**config.mk**
```make
export PLATFORM = ihp-sg13g2
export DESIGN_NAME = ex_alu_seq
export DESIGN_NICKNAME = d
export VERILOG_FILES = /design/src/rtl/ex_alu_seq.sv
export SDC_FILE = /design/constraint.sdc
export NUM_CORES = 1
export LEC_CHECK = 0
export BUFFER_PORTS_ARGS = -buffer_cell sg13g2_buf_2
export CORE_ASPECT_RATIO = 0.9
export CORE_UTILIZATION = 39
export CTS_CLUSTER_SIZE = 8
export DETAILED_ROUTE_END_ITERATION = 8
export PLACE_DENSITY = 0.67
export SLEW_MARGIN = 20
export SYNTH_ARGS = -nofsm -noshare
export SYNTH_HDL_FRONTEND = slang
export SYNTH_SLANG_ARGS = --single-unit
```
**constraint.sdc**
```tcl
create_clock -name clock -period 4.08 [get_ports clock]
set_clock_uncertainty 0.2 [all_clocks]
set_input_delay 0.408 -clock clock [delete_from_list [all_inputs] [get_ports clock]]
set_output_delay 0.408 -clock clock [all_outputs]
set_load 0.01 [all_outputs]
```
**src/rtl/ex_alu_seq.sv**
```systemverilog
// Execute-stage ALU with a registered result, zero/less-than flags and an optional
// bit-serial shifter that stalls the front end through a ready/valid handshake.
module ex_alu_seq #(
  parameter int DATA_W       = 32,
  parameter bit SERIAL_SHIFT = 1'b1
) (
  input  logic              clock,
  input  logic              reset,
  input  logic              in_valid,
  output logic              in_ready,
  input  logic              flush,
  input  logic [3:0]        ALUOp,
  input  logic [DATA_W-1:0] inA,
  input  logic [DATA_W-1:0] inB,
  output logic              out_valid,
  output logic [DATA_W-1:0] result,
  output logic              zero,
  output logic              lt
);

  localparam logic [3:0] OP_ADD   = 4'd0;
  localparam logic [3:0] OP_SUB   = 4'd1;
  localparam logic [3:0] OP_SUBU  = 4'd2;
  localparam logic [3:0] OP_XOR   = 4'd3;
  localparam logic [3:0] OP_OR    = 4'd4;
  localparam logic [3:0] OP_AND   = 4'd5;
  localparam logic [3:0] OP_SLL   = 4'd6;
  localparam logic [3:0] OP_SRL   = 4'd7;
  localparam logic [3:0] OP_SRA   = 4'd8;
  localparam logic [3:0] OP_SLT   = 4'd9;
  localparam logic [3:0] OP_SLTU  = 4'd10;
  localparam logic [3:0] OP_LUI   = 4'd11;
  localparam logic [3:0] OP_AUIPC = 4'd12;

  typedef enum logic { IDLE, SHIFT } state_t;
  typedef enum logic [1:0] { SH_LL, SH_RL, SH_RA } shift_t;

  state_t              state;
  state_t              state_next;
  shift_t              sh_kind;
  logic [DATA_W-1:0]   work;
  logic [DATA_W-1:0]   work_shifted;
  logic [4:0]          cnt;
  logic [4:0]          shamt;
  logic                is_shift;
  logic                accept;
  logic                start_serial;
  logic                lt_s;
  logic                lt_u;
  logic [DATA_W-1:0]   alu_res;
  logic                alu_lt;

  assign shamt        = inB[4:0];
  assign is_shift     = (ALUOp == OP_SLL) || (ALUOp == OP_SRL) || (ALUOp == OP_SRA);
  assign in_ready     = (state == IDLE);
  assign accept       = in_valid && in_ready && !flush;
  // A zero-distance shift finishes through the single-cycle path.
  assign start_serial = accept && SERIAL_SHIFT && is_shift && (shamt != 5'd0);
  assign lt_s         = $signed(inA) < $signed(inB);
  assign lt_u         = inA < inB;

  // NOTE: every always_comb output gets a default first so no path leaves it
  // unassigned; a missing default is how latches get inferred.
  always_comb begin
    alu_res = inA + inB;
    alu_lt  = 1'b0;
    case (ALUOp)
      OP_ADD, OP_AUIPC: alu_res = inA + inB;
      OP_SUB:  begin alu_res = inA - inB; alu_lt = lt_s; end
      OP_SUBU: begin alu_res = inA - inB; alu_lt = lt_u; end
      OP_XOR:  alu_res = inA ^ inB;
      OP_OR:   alu_res = inA | inB;
      OP_AND:  alu_res = inA & inB;
      OP_SLL:  alu_res = SERIAL_SHIFT ? inA : (inA << shamt);
      OP_SRL:  alu_res = SERIAL_SHIFT ? inA : (inA >> shamt);
      OP_SRA:  alu_res = SERIAL_SHIFT ? inA : DATA_W'($signed(inA) >>> shamt);
      OP_SLT:  begin alu_res = {{(DATA_W-1){1'b0}}, lt_s}; alu_lt = lt_s; end
      OP_SLTU: begin alu_res = {{(DATA_W-1){1'b0}}, lt_u}; alu_lt = lt_u; end
      OP_LUI:  alu_res = inB;
      default: alu_res = inA + inB;
    endcase
  end

  always_comb begin
    work_shifted = work;
    case (sh_kind)
      SH_LL:   work_shifted = {work[DATA_W-2:0], 1'b0};
      SH_RL:   work_shifted = {1'b0, work[DATA_W-1:1]};
      SH_RA:   work_shifted = {work[DATA_W-1], work[DATA_W-1:1]};
      default: work_shifted = work;
    endcase
  end

  always_comb begin
    state_next = state;
    case (state)
      IDLE:    if (start_serial) state_next = SHIFT;
      SHIFT:   if (flush || cnt == 5'd1) state_next = IDLE;
      default: state_next = IDLE;
    endcase
  end

  // NOTE: sequential state is updated with non-blocking assignments so every
  // register samples pre-edge values regardless of process ordering.
  always_ff @(posedge clock or posedge reset) begin
    if (reset) state <= IDLE;
    else       state <= state_next;
  end

  always_ff @(posedge clock or posedge reset) begin
    if (reset) begin
      out_valid <= 1'b0;
      result    <= '0;
      zero      <= 1'b0;
      lt        <= 1'b0;
      work      <= '0;
      cnt       <= 5'd0;
      sh_kind   <= SH_LL;
    end else begin
      out_valid <= 1'b0;
      if (state == SHIFT) begin
        work <= work_shifted;
        cnt  <= cnt - 5'd1;
        if (flush) begin
          cnt <= 5'd0;
        end else if (cnt == 5'd1) begin
          result    <= work_shifted;
          zero      <= (work_shifted == '0);
          lt        <= 1'b0;
          out_valid <= 1'b1;
        end
      end else if (start_serial) begin
        work <= inA;
        cnt  <= shamt;
        case (ALUOp)
          OP_SLL:  sh_kind <= SH_LL;
          OP_SRL:  sh_kind <= SH_RL;
          default: sh_kind <= SH_RA;
        endcase
      end else if (accept) begin
        result    <= alu_res;
        zero      <= (alu_res == '0);
        lt        <= alu_lt;
        out_valid <= 1'b1;
      end
    end
  end

endmodule

```
# Word-level counts from Yosys, hierarchy flattened
# Cells that the tools add are included.
# word_totals
latchBits,0
register_bits,75
out_inout_bits,36
memories,0
input_bits,72
mem_bits_ro,0
ramBits,0
# classes
div,0
n_mul,0
bitwise_logic,4
n_eq_ne,17
reduce_logical,20
magnitude_cmp,2
n_mux,32
add_sub_neg,3
n_shift,0
# op_table
cell,count
32-bit one-hot mux with 8 select lines,1
32-bit two-way mux,7
32-bit one-hot mux with 3 select lines,1
32-bit zero test,2
32-bit less-than comparator,2
32-bit adder,1
32-bit bitwise AND,1
32-bit bitwise OR,1
32-bit subtractor,1
32-bit bitwise XOR,1
1-bit two-way mux,17
4-bit by 3-bit equality test with 1-bit output (second input constant),4
4-bit equality test (second input constant),4
5-bit two-way mux,3
4-bit by 2-bit equality test with 1-bit output (second input constant),2
2-bit OR reduction,3
5-bit by 1-bit equality test with 1-bit output (second input constant),1
5-bit nonzero test,1
5-bit by 1-bit subtractor with 5-bit output (second input constant),1
4-bit by 1-bit equality test with 1-bit output (second input constant),1
1-bit logical AND,4
2-bit != test (second input constant),2
1-bit one-hot mux with 2 select lines,2
2-bit one-hot mux with 2 select lines,1
11 further kinds,14

# Logic depth before layout (Yosys ltp)
# Gate-level depths: netlist (run 1).
# logic_depth
depth_word,7
depth_mapped,18
depth_no_buf,14

# Worst setup path after synthesis (run 1)
# No wires, ideal clock.
# synth_timing
path_kind,input port to flip-flop
startpoint,input inA[0]
endpoint,register zero
setup_time_ns,0.117
setup_slack_ns,1.381
path_stages,18
arrival_ns,2.382
path_buffers,5
cell_sequence,buf_8 -> nor2b_2 -> buf_8 -> o21ai_1 -> buf_2 -> a22oi_1 -> buf_4 -> o21ai_1 -> nor4_1 -> buf_4 -> nor4_1 -> nor4_1 -> xnor2_1 -> a221oi_1 -> and4_1 -> nand4_1 -> nor3_2 -> a21o_1
# synth_via
elab_chain_len,6
# synth_lines
element,line_no,text
"start, declared",13,"input logic [DATA_W-1:0] inA,"
"32-bit adder, or another cell as far along","68, 80",
32-bit one-hot mux with 8 select lines *,67,case (ALUOp)
32-bit zero test *,142,zero <= (alu_res == '0);
1-bit two-way mux *,140,end else if (accept) begin
1-bit two-way mux *,132,end else if (start_serial) begin
1-bit two-way mux *,121,if (state == SHIFT) begin
"end signal, assigned",128,zero <= (work_shifted == '0);
"end signal, assigned",142,
"end, declared",17,"output logic zero,"
# Mark *: on every way between the ends. The rest lies on a longest branch, timed or not. The select of a mux whose other input is x is not followed.
# A chain may end at the register's enable or synchronous reset.

# Worst setup path in the final report (run 1)
# Same ends and word-level chain as after synthesis.

==> flow_metrics.py, run 1 <==
metrics = {
    "outcome": {
        "outcome": "complete, but fails checks",
        "failed_checks": "fanout limit",
    },
    "synthesis": {
        "yosysUniqueCellTypes": 38,
        "yosys-top-cells-count": "o21ai_1 (249), nand2_1 (195), nor2_1 (183)",
        "synth_area_um2": 20370,
        "synth-seq-cells": 75,
        "yosysTopAreaCellShare": 0.1804,
        "synth_top_area_cell": "dfrbpq_1",
        "synth_nets": 1917,
        "syn_area_per_cell_um2": 11.04,
        "synth_most_common_cell": "o21ai_1",
        "ys.flop_type": "dfrbpq_1",
        "seq_area_frac_synth": 0.1804,
        "yosys_warnings": 1,
        "synthCells": 1845,
        "synthTopCellsByArea": "dfrbpq_1 (18%), o21ai_1 (11%), nand2_1 (6.9%)",
    },
    "power_and_ir_drop": {
        "p_total_mw": 3.532,
        "pwr-share-comb": 0.351,
        "power_frac_seq": 0.408,
        "clockPowerShare": 0.240,
        "p_sw_mw": 1.138,
        "switching_share": 0.3221,
        "p_leak_nw": 1915,
        "peakVddDrop_uv": 3011,
        "p_per_area_nw_per_um2": 166.0,
        "p_int_mw": 2.393,
    },
    "critical_path": {
        "crit_type": "input port to flop",
        "startpoint_type": "input port",
        "critPathCaptureType": "flop",
        "critPathMostFrequentCell": "nor4_1",
        "cp_data_arrival_time_ns": 3.40,
        "crit_slowest_cell": "nor4_1",
        "required_ns": 4.06,
        "path_cells": "buf_2 > buf_1 > nor2b_2 > o21ai_1 > a22oi_1 > o21ai_1 > nor4_1 > nor4_1 > nor4_1 > xnor2_1 > a221oi_1 > and4_1 > nand4_1 > nor3_2 > a21o_1",
        "crit_start": "inA[0]",
        "r2r-start": "state",
        "worstPathMaxFanout": 7,
        "max_stage_delay_ns": 0.61,
    },
    "sta": {
        "min_period_ns": 3.422,
        "worst_pin_slew_ns": 0.7640,
        "slew_viol_final": 0,
        "hold_viol": 0,
        "slew_headroom": 0.6953,
        "setup_tns_ns": 0,
        "clock.fmax_ghz": 0.2922,
        "final.setup.worst_slack_ns": 0.6580,
        "drv_fanout": 1,
        "whs_ns": 0.08250,
        "finalSetupViolations": 0,
        "post-route-period-util": 0.8387,
        "grt_setup_unrepaired": "false",
    },
    "floorplanning": {
        "fp.dieW_um": 275.9,
        "well_tap_count": 0,
        "start_util": 0.4002,
        "rows": 56,
        "ios": 108,
        "die_y_um": 251.8,
        "dieArea_um2": 69490,
        "core-area_um2": 50900,
    },
    "global_route": {
        "grt_max_degree": 17,
        "grt_use_total": 0.1086,
        "antenna_found_initial": 0,
        "gr-total-overflow": 0,
        "grt_first_pass_wirelength_um": 88880,
        "grt_pass1_vias": 13123,
    },
    "route": {
        "ant_nets": 0,
        "wire_per_inst_um": 30.40,
        "dr.pass1.iters": 5,
        "wl_um": 58640,
        "drt_iter0_markers": 1189,
        "avgViaCountPerCell": 7.314,
        "drc_errors": 0,
        "via_count": 14108,
    },
    "cts": {
        "cts_sinks": 75,
        "ctsHtreeMaxLevel": 4,
        "cts_tree": "done",
        "cts_buffers": 17,
        "clockRootBuffer": "buf_8",
        "clock_latency_ns": 0.29,
        "cts_setup_buffers": 0,
        "cts-hold-fix-buffers": 0,
        "clock_path_buffers": 2,
        "path_clk_slew_ns": 0.03,
        "cts-resized-gates": 0,
    },
    "cells_and_area": {
        "area.growth.synth_to_final_pct": 4.444,
        "seq_area_um2": 3674,
        "n_antenna_cell": 0,
        "fin_cells": 1929,
        "nets": 1998,
        "drive_above_1_share": 0.07413,
        "multi_input_area_um2": 14000,
        "fill_cells": 3398,
    },
    "run": {
        "cap_violations": 0,
    },
    "hold_path": {
        "min_path_type": "flop to flop",
        "min_from": "result[17]",
    },
    "placement": {
        "hpwl_um": 47900,
        "port_buffers": 107,
        "gp_congestion": 0.5698,
        "pre_cts_ws_ns": 0.4671,
        "post-place-cells": 1907,
    },
}
-- cells by family (layout without fill, tap and decap cells) --
logic type	Yosys count	after routing	synth area share
DFF	75	75	0.1804
xor gates and xnor gates	55	55	0.03919
AOI/OAI and AO/OA	577	577	0.2864
buffers and inverters	320	404	0.1326
muxes	22	22	0.01960
and+or+nand+nor	796	796	0.3419
-- sequential cells by signal (all words and copies together) (netlist names) --
| register | flops |
|---|---|
| work | 32 |
| state | 1 |
| result | 32 |
| lt | 1 |
| sh_kind | 2 |
| cnt | 5 |
| zero | 1 |
| out_valid | 1 |
-- area by class of cell --
cell class                      instances  area share
Sequential cell                        75      0.1727
Clock inverter                          5    0.001279
Multi-Input combinational cell       1450      0.6578
Timing Repair Buffer                  299      0.1114
Clock buffer                           17     0.03521
Inverter                               83     0.02166
-- metrics by stage --
stage | utilization | cell area (µm²)
final | 0.4180 | 21280
after global routing | 0.4180 | 21280
after CTS | 0.4180 | 21280
after detailed placement | 0.4028 | 20500
after global placement | 0.4028 | 20500
after floorplan | - | 20370
-- path summary, 6_finish.rpt --
path	to	slack, ns	cells past startpoint
max	zero	0.66	15
min reg2reg	result[17]	0.08	2
max reg2reg	zero	1.46	12
min in group asynchronous	work[26]	0.26	2
min	result[17]	0.08	2
max in group asynchronous	cnt[0]	2.57	5
-- power by group through the flow --
| stage | Clock, mW | Sequential (mW) | Combinational, mW |
|---|---|---|---|
| 2_1_floorplan | 0 | 1.43 | 0.872 |
| 3_3_place_gp | 0 | 1.45 | 1.19 |
| 3_5_place_dp | 0 | 1.45 | 1.21 |
| 4_1_cts | 0.862 | 1.44 | 1.22 |
| 5_1_grt | 0.892 | 1.46 | 1.36 |
| 6_report | 0.849 | 1.44 | 1.24 |
-- worst max-delay path: cells and delay by family --
kind                   cells  cell delay, ns
buffers and inverters      2            0.22
XOR/XNOR                   1            0.13
AND/OR/NAND/NOR            7            1.76
AO/OA/AOI/OAI              5            0.86
-- layer usage --
layer / track usage / routed length (µm) / vias to the layer above
Metal5: 0.0003955 / 166 / -
Metal4: 0.005906 / 5305 / 22
Metal3: 0.1751 / 26690 / 870
Metal2: 0.2635 / 26480 / 6577
Metal1: - / - / 6639
-- cells in the final DEF (no fill, tap or decap), types with 11 or more instances in the layout --
cell | Yosys | layout
a221oi_1 | 56 | 56
xnor2_1 | 38 | 38
mux2_1 | 22 | 22
and4_1 | 11 | 11
a21o_1 | 30 | 30
or2_1 | 41 | 41
nand2_1 | 195 | 195
nor4_1 | 46 | 46
inv_1 | 78 | 83
buf_16 | 1 | 16
and2_1 | 34 | 34
nor2b_1 | 37 | 37
nand3_1 | 61 | 61
buf_1 | 156 | 189
a22oi_1 | 95 | 95
dfrbpq_1 | 75 | 75
nor3_1 | 44 | 44
xor2_1 | 17 | 17
o21ai_1 | 249 | 249
buf_2 | 43 | 110
nand4_1 | 30 | 30
a21oi_1 | 144 | 144
and3_1 | 14 | 14
nand2b_1 | 64 | 64
nor2_1 | 183 | 183
(Power assumes the default switching activity.)
==> inputs of run 2 (changes only) <==
--- a/config.mk
+++ b/config.mk
@@ -5,12 +5,13 @@
 export SDC_FILE = /design/constraint.sdc
 export NUM_CORES = 1
 export LEC_CHECK = 0
+export ABC_AREA = 1
 export BUFFER_PORTS_ARGS = -buffer_cell sg13g2_buf_2
 export CORE_ASPECT_RATIO = 0.9
 export CORE_UTILIZATION = 39
 export CTS_CLUSTER_SIZE = 8
 export DETAILED_ROUTE_END_ITERATION = 8
-export PLACE_DENSITY = 0.67
+export PLACE_DENSITY = 0.69
 export SLEW_MARGIN = 20
 export SYNTH_ARGS = -nofsm -noshare
 export SYNTH_HDL_FRONTEND = slang
==> constraint.sdc (replaced) <==
create_clock -name clock -period 3.32 [get_ports clock]
set_clock_uncertainty 0.2 [all_clocks]
set_input_delay 0.332 -clock clock [delete_from_list [all_inputs] [get_ports clock]]
set_output_delay 0.332 -clock clock [all_outputs]
set_load 0.01 [all_outputs]
==> flow_metrics.py, run 2 <==
metrics = {
    "cts": {
        "cts_tree": "done",
        "clock_latency_ns": 0.30,
        "path_clk_slew_ns": 0.03,
        "clock_path_buffers": 2,
        "cts_buffers": 17,
        "cts_sinks": 75,
        "cts-hold-fix-buffers": 0,
        "clockRootBuffer": "buf_8",
        "ctsHtreeMaxLevel": 4,
        "cts-resized-gates": 0,
        "cts_setup_buffers": 0,
    },
    "hold_path": {
        "min_from": "inA[8]",
        "min_to": "work[8]",
        "min_path_type": "input port to flop",
        "holdPathStages": 3,
    },
    "route": {
        "wire_per_inst_um": 26.40,
        "avgViaCountPerCell": 6.433,
        "drc_errors": 0,
        "dr.pass1.iters": 5,
        "wl_um": 42020,
        "drt_iter0_markers": 715,
        "via_count": 10241,
        "ant_nets": 0,
    },
    "critical_path": {
        "reg2reg_depth": 15,
        "cp_data_arrival_time_ns": 3.06,
        "crit_type": "input port to flop",
        "startpoint_type": "input port",
        "r2r_slack_ns": 0.94,
        "worstPathMaxFanout": 5,
        "timing.rr.end": "zero",
        "critPathMostFrequentCell": "nand2_2",
        "r2r-start": "state",
        "critPathCaptureType": "flop",
        "max_stage_delay_ns": 0.18,
        "crit_slowest_cell": "o21ai_1",
        "required_ns": 3.30,
    },
    "cells_and_area": {
        "drive_above_1_share": 0.1281,
        "n_antenna_cell": 0,
        "seq_area_um2": 3674,
        "final_common_cell": "nor2_1",
        "fin_cells": 1592,
        "nets": 1661,
        "finalCoreUtilization": 0.4520,
        "layout_common_cells": "nor2_1 (238), nand2_1 (216), inv_1 (191)",
        "multi_input_area_um2": 9792,
        "area.growth.synth_to_final_pct": 12.51,
        "largestRegisters": "result x32, work x32, cnt x5",
        "fill_cells": 2446,
    },
    "power_and_ir_drop": {
        "p_per_area_nw_per_um2": 229.4,
        "peakVddDrop_uv": 12840,
        "p_leak_nw": 1346,
    },
    "synthesis": {
        "synth_most_common_cell": "nor2_1",
        "seq_area_frac_synth": 0.2436,
        "synthTopCellsByArea": "dfrbpq_1 (24%), nor2_1 (11%), a21oi_1 (11%)",
        "yosys-top-cells-count": "nor2_1 (238), nand2_1 (216), inv_1 (186)",
        "synth_area_um2": 15080,
        "yosysUniqueCellTypes": 31,
        "synth_top_area_cell": "dfrbpq_1",
        "synth-seq-cells": 75,
        "synth_nets": 1506,
        "ys.flop_type": "dfrbpq_1",
        "yosys_warnings": 1,
        "yosysTopAreaCellShare": 0.2436,
        "synthCells": 1434,
        "syn_area_per_cell_um2": 10.52,
    },
    "floorplanning": {
        "fp.dieW_um": 242.3,
        "well_tap_count": 0,
        "rows": 48,
        "core-area_um2": 37540,
        "ios": 108,
        "dieArea_um2": 53680,
        "die_y_um": 221.6,
        "start_util": 0.4018,
    },
    "sta": {
        "setup_tns_ns": 0,
        "drv_fanout": 1,
        "final.setup.worst_slack_ns": 0.2373,
        "slew_viol_final": 0,
        "post-route-period-util": 0.9285,
        "grt_setup_unrepaired": "false",
        "worst_pin_slew_ns": 0.4595,
        "clock.fmax_ghz": 0.3244,
        "whs_ns": 0.04027,
        "slew_headroom": 0.8168,
        "min_period_ns": 3.083,
        "hold_viol": 0,
        "finalSetupViolations": 0,
    },
    "placement": {
        "post-place-cells": 1570,
        "gp_congestion": 0.5167,
        "port_buffers": 107,
        "hpwl_um": 34600,
        "pre_cts_ws_ns": 0.001293,
    },
    "global_route": {
        "gr-total-overflow": 0,
        "grt_max_degree": 17,
        "grt_pass1_vias": 9903,
        "grt_use_total": 0.1034,
        "grt_first_pass_wirelength_um": 64630,
        "antenna_found_initial": 0,
    },
    "outcome": {
        "outcome": "complete, but fails checks",
        "failed_checks": "fanout limit",
    },
    "run": {
        "cap_violations": 0,
    },
}
[run 2: worst max-delay path, delay by kind of cell]
kind	cells	cell delay, ns
buf+inv	2	0.15
compound gates	3	0.31
simple gates	29	2.26
[run 2: power by group]
group / internal, mW / switching, mW / total, mW
registers: 1.59 / 0.135 / 1.73
clock network: 0.725 / 0.333 / 1.06
logic: 0.409 / 0.697 / 1.11
[run 2: worst max-delay path by stage]
| stage | startpoint | end | cells past startpoint |
|---|---|---|---|
| 2_1_floorplan | inB[2] | zero | 34 |
| 3_3_place_gp | inB[2] | result[0] | 34 |
| 3_5_place_dp | inA[1] | zero | 34 |
| 4_1_cts | inA[1] | zero | 34 |
| 5_1_grt | inA[1] | zero | 34 |
| 6_report | inA[1] | zero | 34 |
[run 2: logic make-up (layout without fill, tap and decap cells)]
family | count (synthesis) | in the layout | share of synthesized area
DFF | 75 | 75 | 0.2436
AOI/OAI and AO/OA | 354 | 354 | 0.2359
xor gates and xnor gates | 9 | 9 | 0.008663
buffers and inverters | 257 | 415 | 0.1071
and+or+nand+nor | 739 | 739 | 0.4047
[run 2: through the flow]
step | cell area (µm²) | total power [mW]
after floorplan | 15080 | 2.432
after CTS | 16970 | 3.884
after global routing | 16970 | 4.089
after global placement | 16190 | 2.794
after detailed placement | 16190 | 2.816
final | 16970 | 3.892
[run 2: per-layer routing]
layer	vias up	routed length, µm	global-route usage
Metal1	5135	-	-
Metal2	4674	18760	0.2309
Metal3	426	20740	0.1845
Metal4	6	2466	0.002376
Metal5	-	48	0
[run 2: cell type report]
cell class,count,share of cell area
flip-flops and latches,75,0.2165
multi-input cells,1102,0.5771
inverters,191,0.06202
repair buffers,202,0.09859
clock inverters,5,0.001604
clock buffers,17,0.04416
==> inputs of run 3 (changes only) <==
==> constraint.sdc (replaced) <==
create_clock -name clock -period 3 [get_ports clock]
set_clock_uncertainty 0.2 [all_clocks]
set_input_delay 0.3 -clock clock [delete_from_list [all_inputs] [get_ports clock]]
set_output_delay 0.3 -clock clock [all_outputs]
set_load 0.01 [all_outputs]
==> flow_metrics.py, run 3 (synthesis results as in run 2) <==
metrics = {
    "cells_and_area": {
        "area.growth.synth_to_final_pct": 19.27,
        "seq_area_um2": 3674,
        "layout_common_cells": "nor2_1 (236), nand2_1 (211), buf_1 (207)",
        "fill_cells": 2453,
        "final_common_cell": "nor2_1",
        "multi_input_area_um2": 9841,
        "finalCoreUtilization": 0.4792,
        "drive_above_1_share": 0.1282,
        "nets": 1785,
        "fin_cells": 1716,
        "largestRegisters": "result x32, work x32, cnt x5",
        "n_antenna_cell": 0,
    },
    "critical_path": {
        "max_stage_delay_ns": 0.17,
        "critPathCaptureType": "flop",
        "crit_buf_inv": 1,
        "crit_slowest_cell": "nand4_1",
        "worstPathMaxFanout": 6,
        "cp_data_arrival_time_ns": 2.80,
        "crit_type": "input port to flop",
        "path_delay_family": "simple AND/OR/NAND/NOR gates",
        "critPathMostFrequentCell": "nand2_2",
        "startpoint_type": "input port",
        "required_ns": 2.98,
    },
    "global_route": {
        "grt_pass1_vias": 10418,
        "antenna_found_initial": 0,
        "gr-total-overflow": 0,
        "grt_max_degree": 17,
        "grt_first_pass_wirelength_um": 66480,
        "grt_use_total": 0.1054,
    },
    "outcome": {
        "outcome": "complete, but fails checks",
        "failed_checks": "fanout limit",
    },
    "floorplanning": {
        "well_tap_count": 0,
        "fp.dieW_um": 242.3,
        "rows": 48,
        "ios": 108,
        "core-area_um2": 37540,
        "start_util": 0.4018,
        "dieArea_um2": 53680,
        "die_y_um": 221.6,
    },
    "sta": {
        "hold_viol": 0,
        "slew_viol_final": 0,
        "finalSetupViolations": 0,
        "clock.fmax_ghz": 0.3548,
        "post-route-period-util": 0.9395,
        "slew_headroom": 0.8312,
        "min_period_ns": 2.818,
        "drv_fanout": 1,
        "worst_pin_slew_ns": 0.4233,
    },
    "power_and_ir_drop": {
        "clockPowerShare": 0.269,
        "switching_share": 0.2996,
        "pwr-share-comb": 0.293,
        "p_sw_mw": 1.309,
        "peakVddDrop_uv": 8445,
        "p_int_mw": 3.059,
        "power_frac_seq": 0.438,
        "p_per_area_nw_per_um2": 242.9,
        "p_leak_nw": 1283,
    },
    "run": {
        "cap_violations": 0,
    },
    "cts": {
        "clockRootBuffer": "buf_8",
        "path_clk_slew_ns": 0.03,
        "cts_tree": "done",
        "ctsHtreeMaxLevel": 4,
        "clock_latency_ns": 0.30,
        "cts_buffers": 17,
        "clock_path_buffers": 2,
        "cts_sinks": 75,
    },
    "route": {
        "wire_per_inst_um": 24.87,
        "drc_errors": 0,
        "avgViaCountPerCell": 6.159,
        "dr.pass1.iters": 5,
        "drt_iter0_markers": 681,
        "wl_um": 42690,
        "ant_nets": 0,
        "via_count": 10569,
    },
    "placement": {
        "port_buffers": 107,
        "gp_congestion": 0.5127,
        "hpwl_um": 35070,
        "post-place-cells": 1681,
    },
    "hold_path": {
        "min_path_type": "input port to flop",
    },
}
[run 3: cell types whose count changed in the layout (fill, tap and decap cells not counted), moves of 3 or more]
| cell | delta |
|---|---|
| buf_8 | +3 |
| nand2_2 | +5 |
| nand2_1 | -5 |
| buf_1 | +119 |
[run 3: worst reg2reg max path: cells and delay by family, from the launching register on]
kind / cells / stage delay, ns
AOI/OAI and AO/OA: 3 / 0.25
DFF: 1 / 0.17
buffers and inverters: 3 / 0.28
and+or+nand+nor: 11 / 1.45
[run 3: repair_timing]
action / CTS / global route
hold endpoints to repair: 1 / 0
resized for setup: 0 / 15
setup buffers: 0 / 12
endpoints found under the setup margin: 0 / 5
hold buffers: 1 / 0
[run 3: stage by stage]
| step | instance area [µm²] | power, mW | worst slack (ns) | TNS (ns) | hold slack, ns |
|---|---|---|---|---|---|
| 2_1_floorplan | 15080 | 2.692 | 0.3023 | 0 | 0.07705 |
| 3_3_place_gp | 17040 | 3.131 | -0.1931 | -0.1931 | 0.07716 |
| 3_5_place_dp | 17040 | 3.160 | -0.1861 | -0.3167 | 0.08105 |
| 4_1_cts | 17840 | 4.345 | 0.07969 | 0 | 0.003393 |
| 5_1_grt | 17990 | 4.594 | -0.02030 | -0.03928 | 0.01523 |
| 6_report | 17990 | 4.369 | 0.1815 | 0 | 0.02390 |
[run 3: power groups by stage]
stage / Clock [mW] / Combinational (mW) / Sequential [mW]
2_1_floorplan: 0 / 0.793 / 1.90
3_3_place_gp: 0 / 1.22 / 1.91
3_5_place_dp: 0 / 1.24 / 1.92
4_1_cts: 1.18 / 1.25 / 1.91
5_1_grt: 1.22 / 1.43 / 1.94
6_report: 1.18 / 1.28 / 1.91
[run 3: cell type report]
cell class	instances	area share
clock inverters	5	0.001513
inverters	191	0.05860
flip-flops and latches	75	0.2043
repair buffers	326	0.1469
clock buffers	17	0.04166
multi-input cells	1102	0.5471
[run 3: final timing paths]
| check | startpoint | endpoint | slack [ns] | cells past startpoint |
|---|---|---|---|---|
| worst max-delay path | inB[1] | zero | 0.18 | 33 |
| worst min-delay path | inA[10] | work[10] | 0.02 | 3 |
| worst max register to register | state | zero | 0.54 | 17 |
| worst min register to register | result[7] | result[7] | 0.09 | 2 |
| max in group asynchronous | reset | work[25] | 1.62 | 5 |
| min in group asynchronous | reset | result[31] | 0.14 | 2 |
[run 3: routing by layer]
metal / vias up / wire [µm] / GRT usage
Metal1: 5381 / - / -
Metal2: 4788 / 19760 / 0.2406
Metal3: 396 / 20560 / 0.1844
Metal4: 4 / 2325 / 0.001802
Metal5: - / 39 / 0
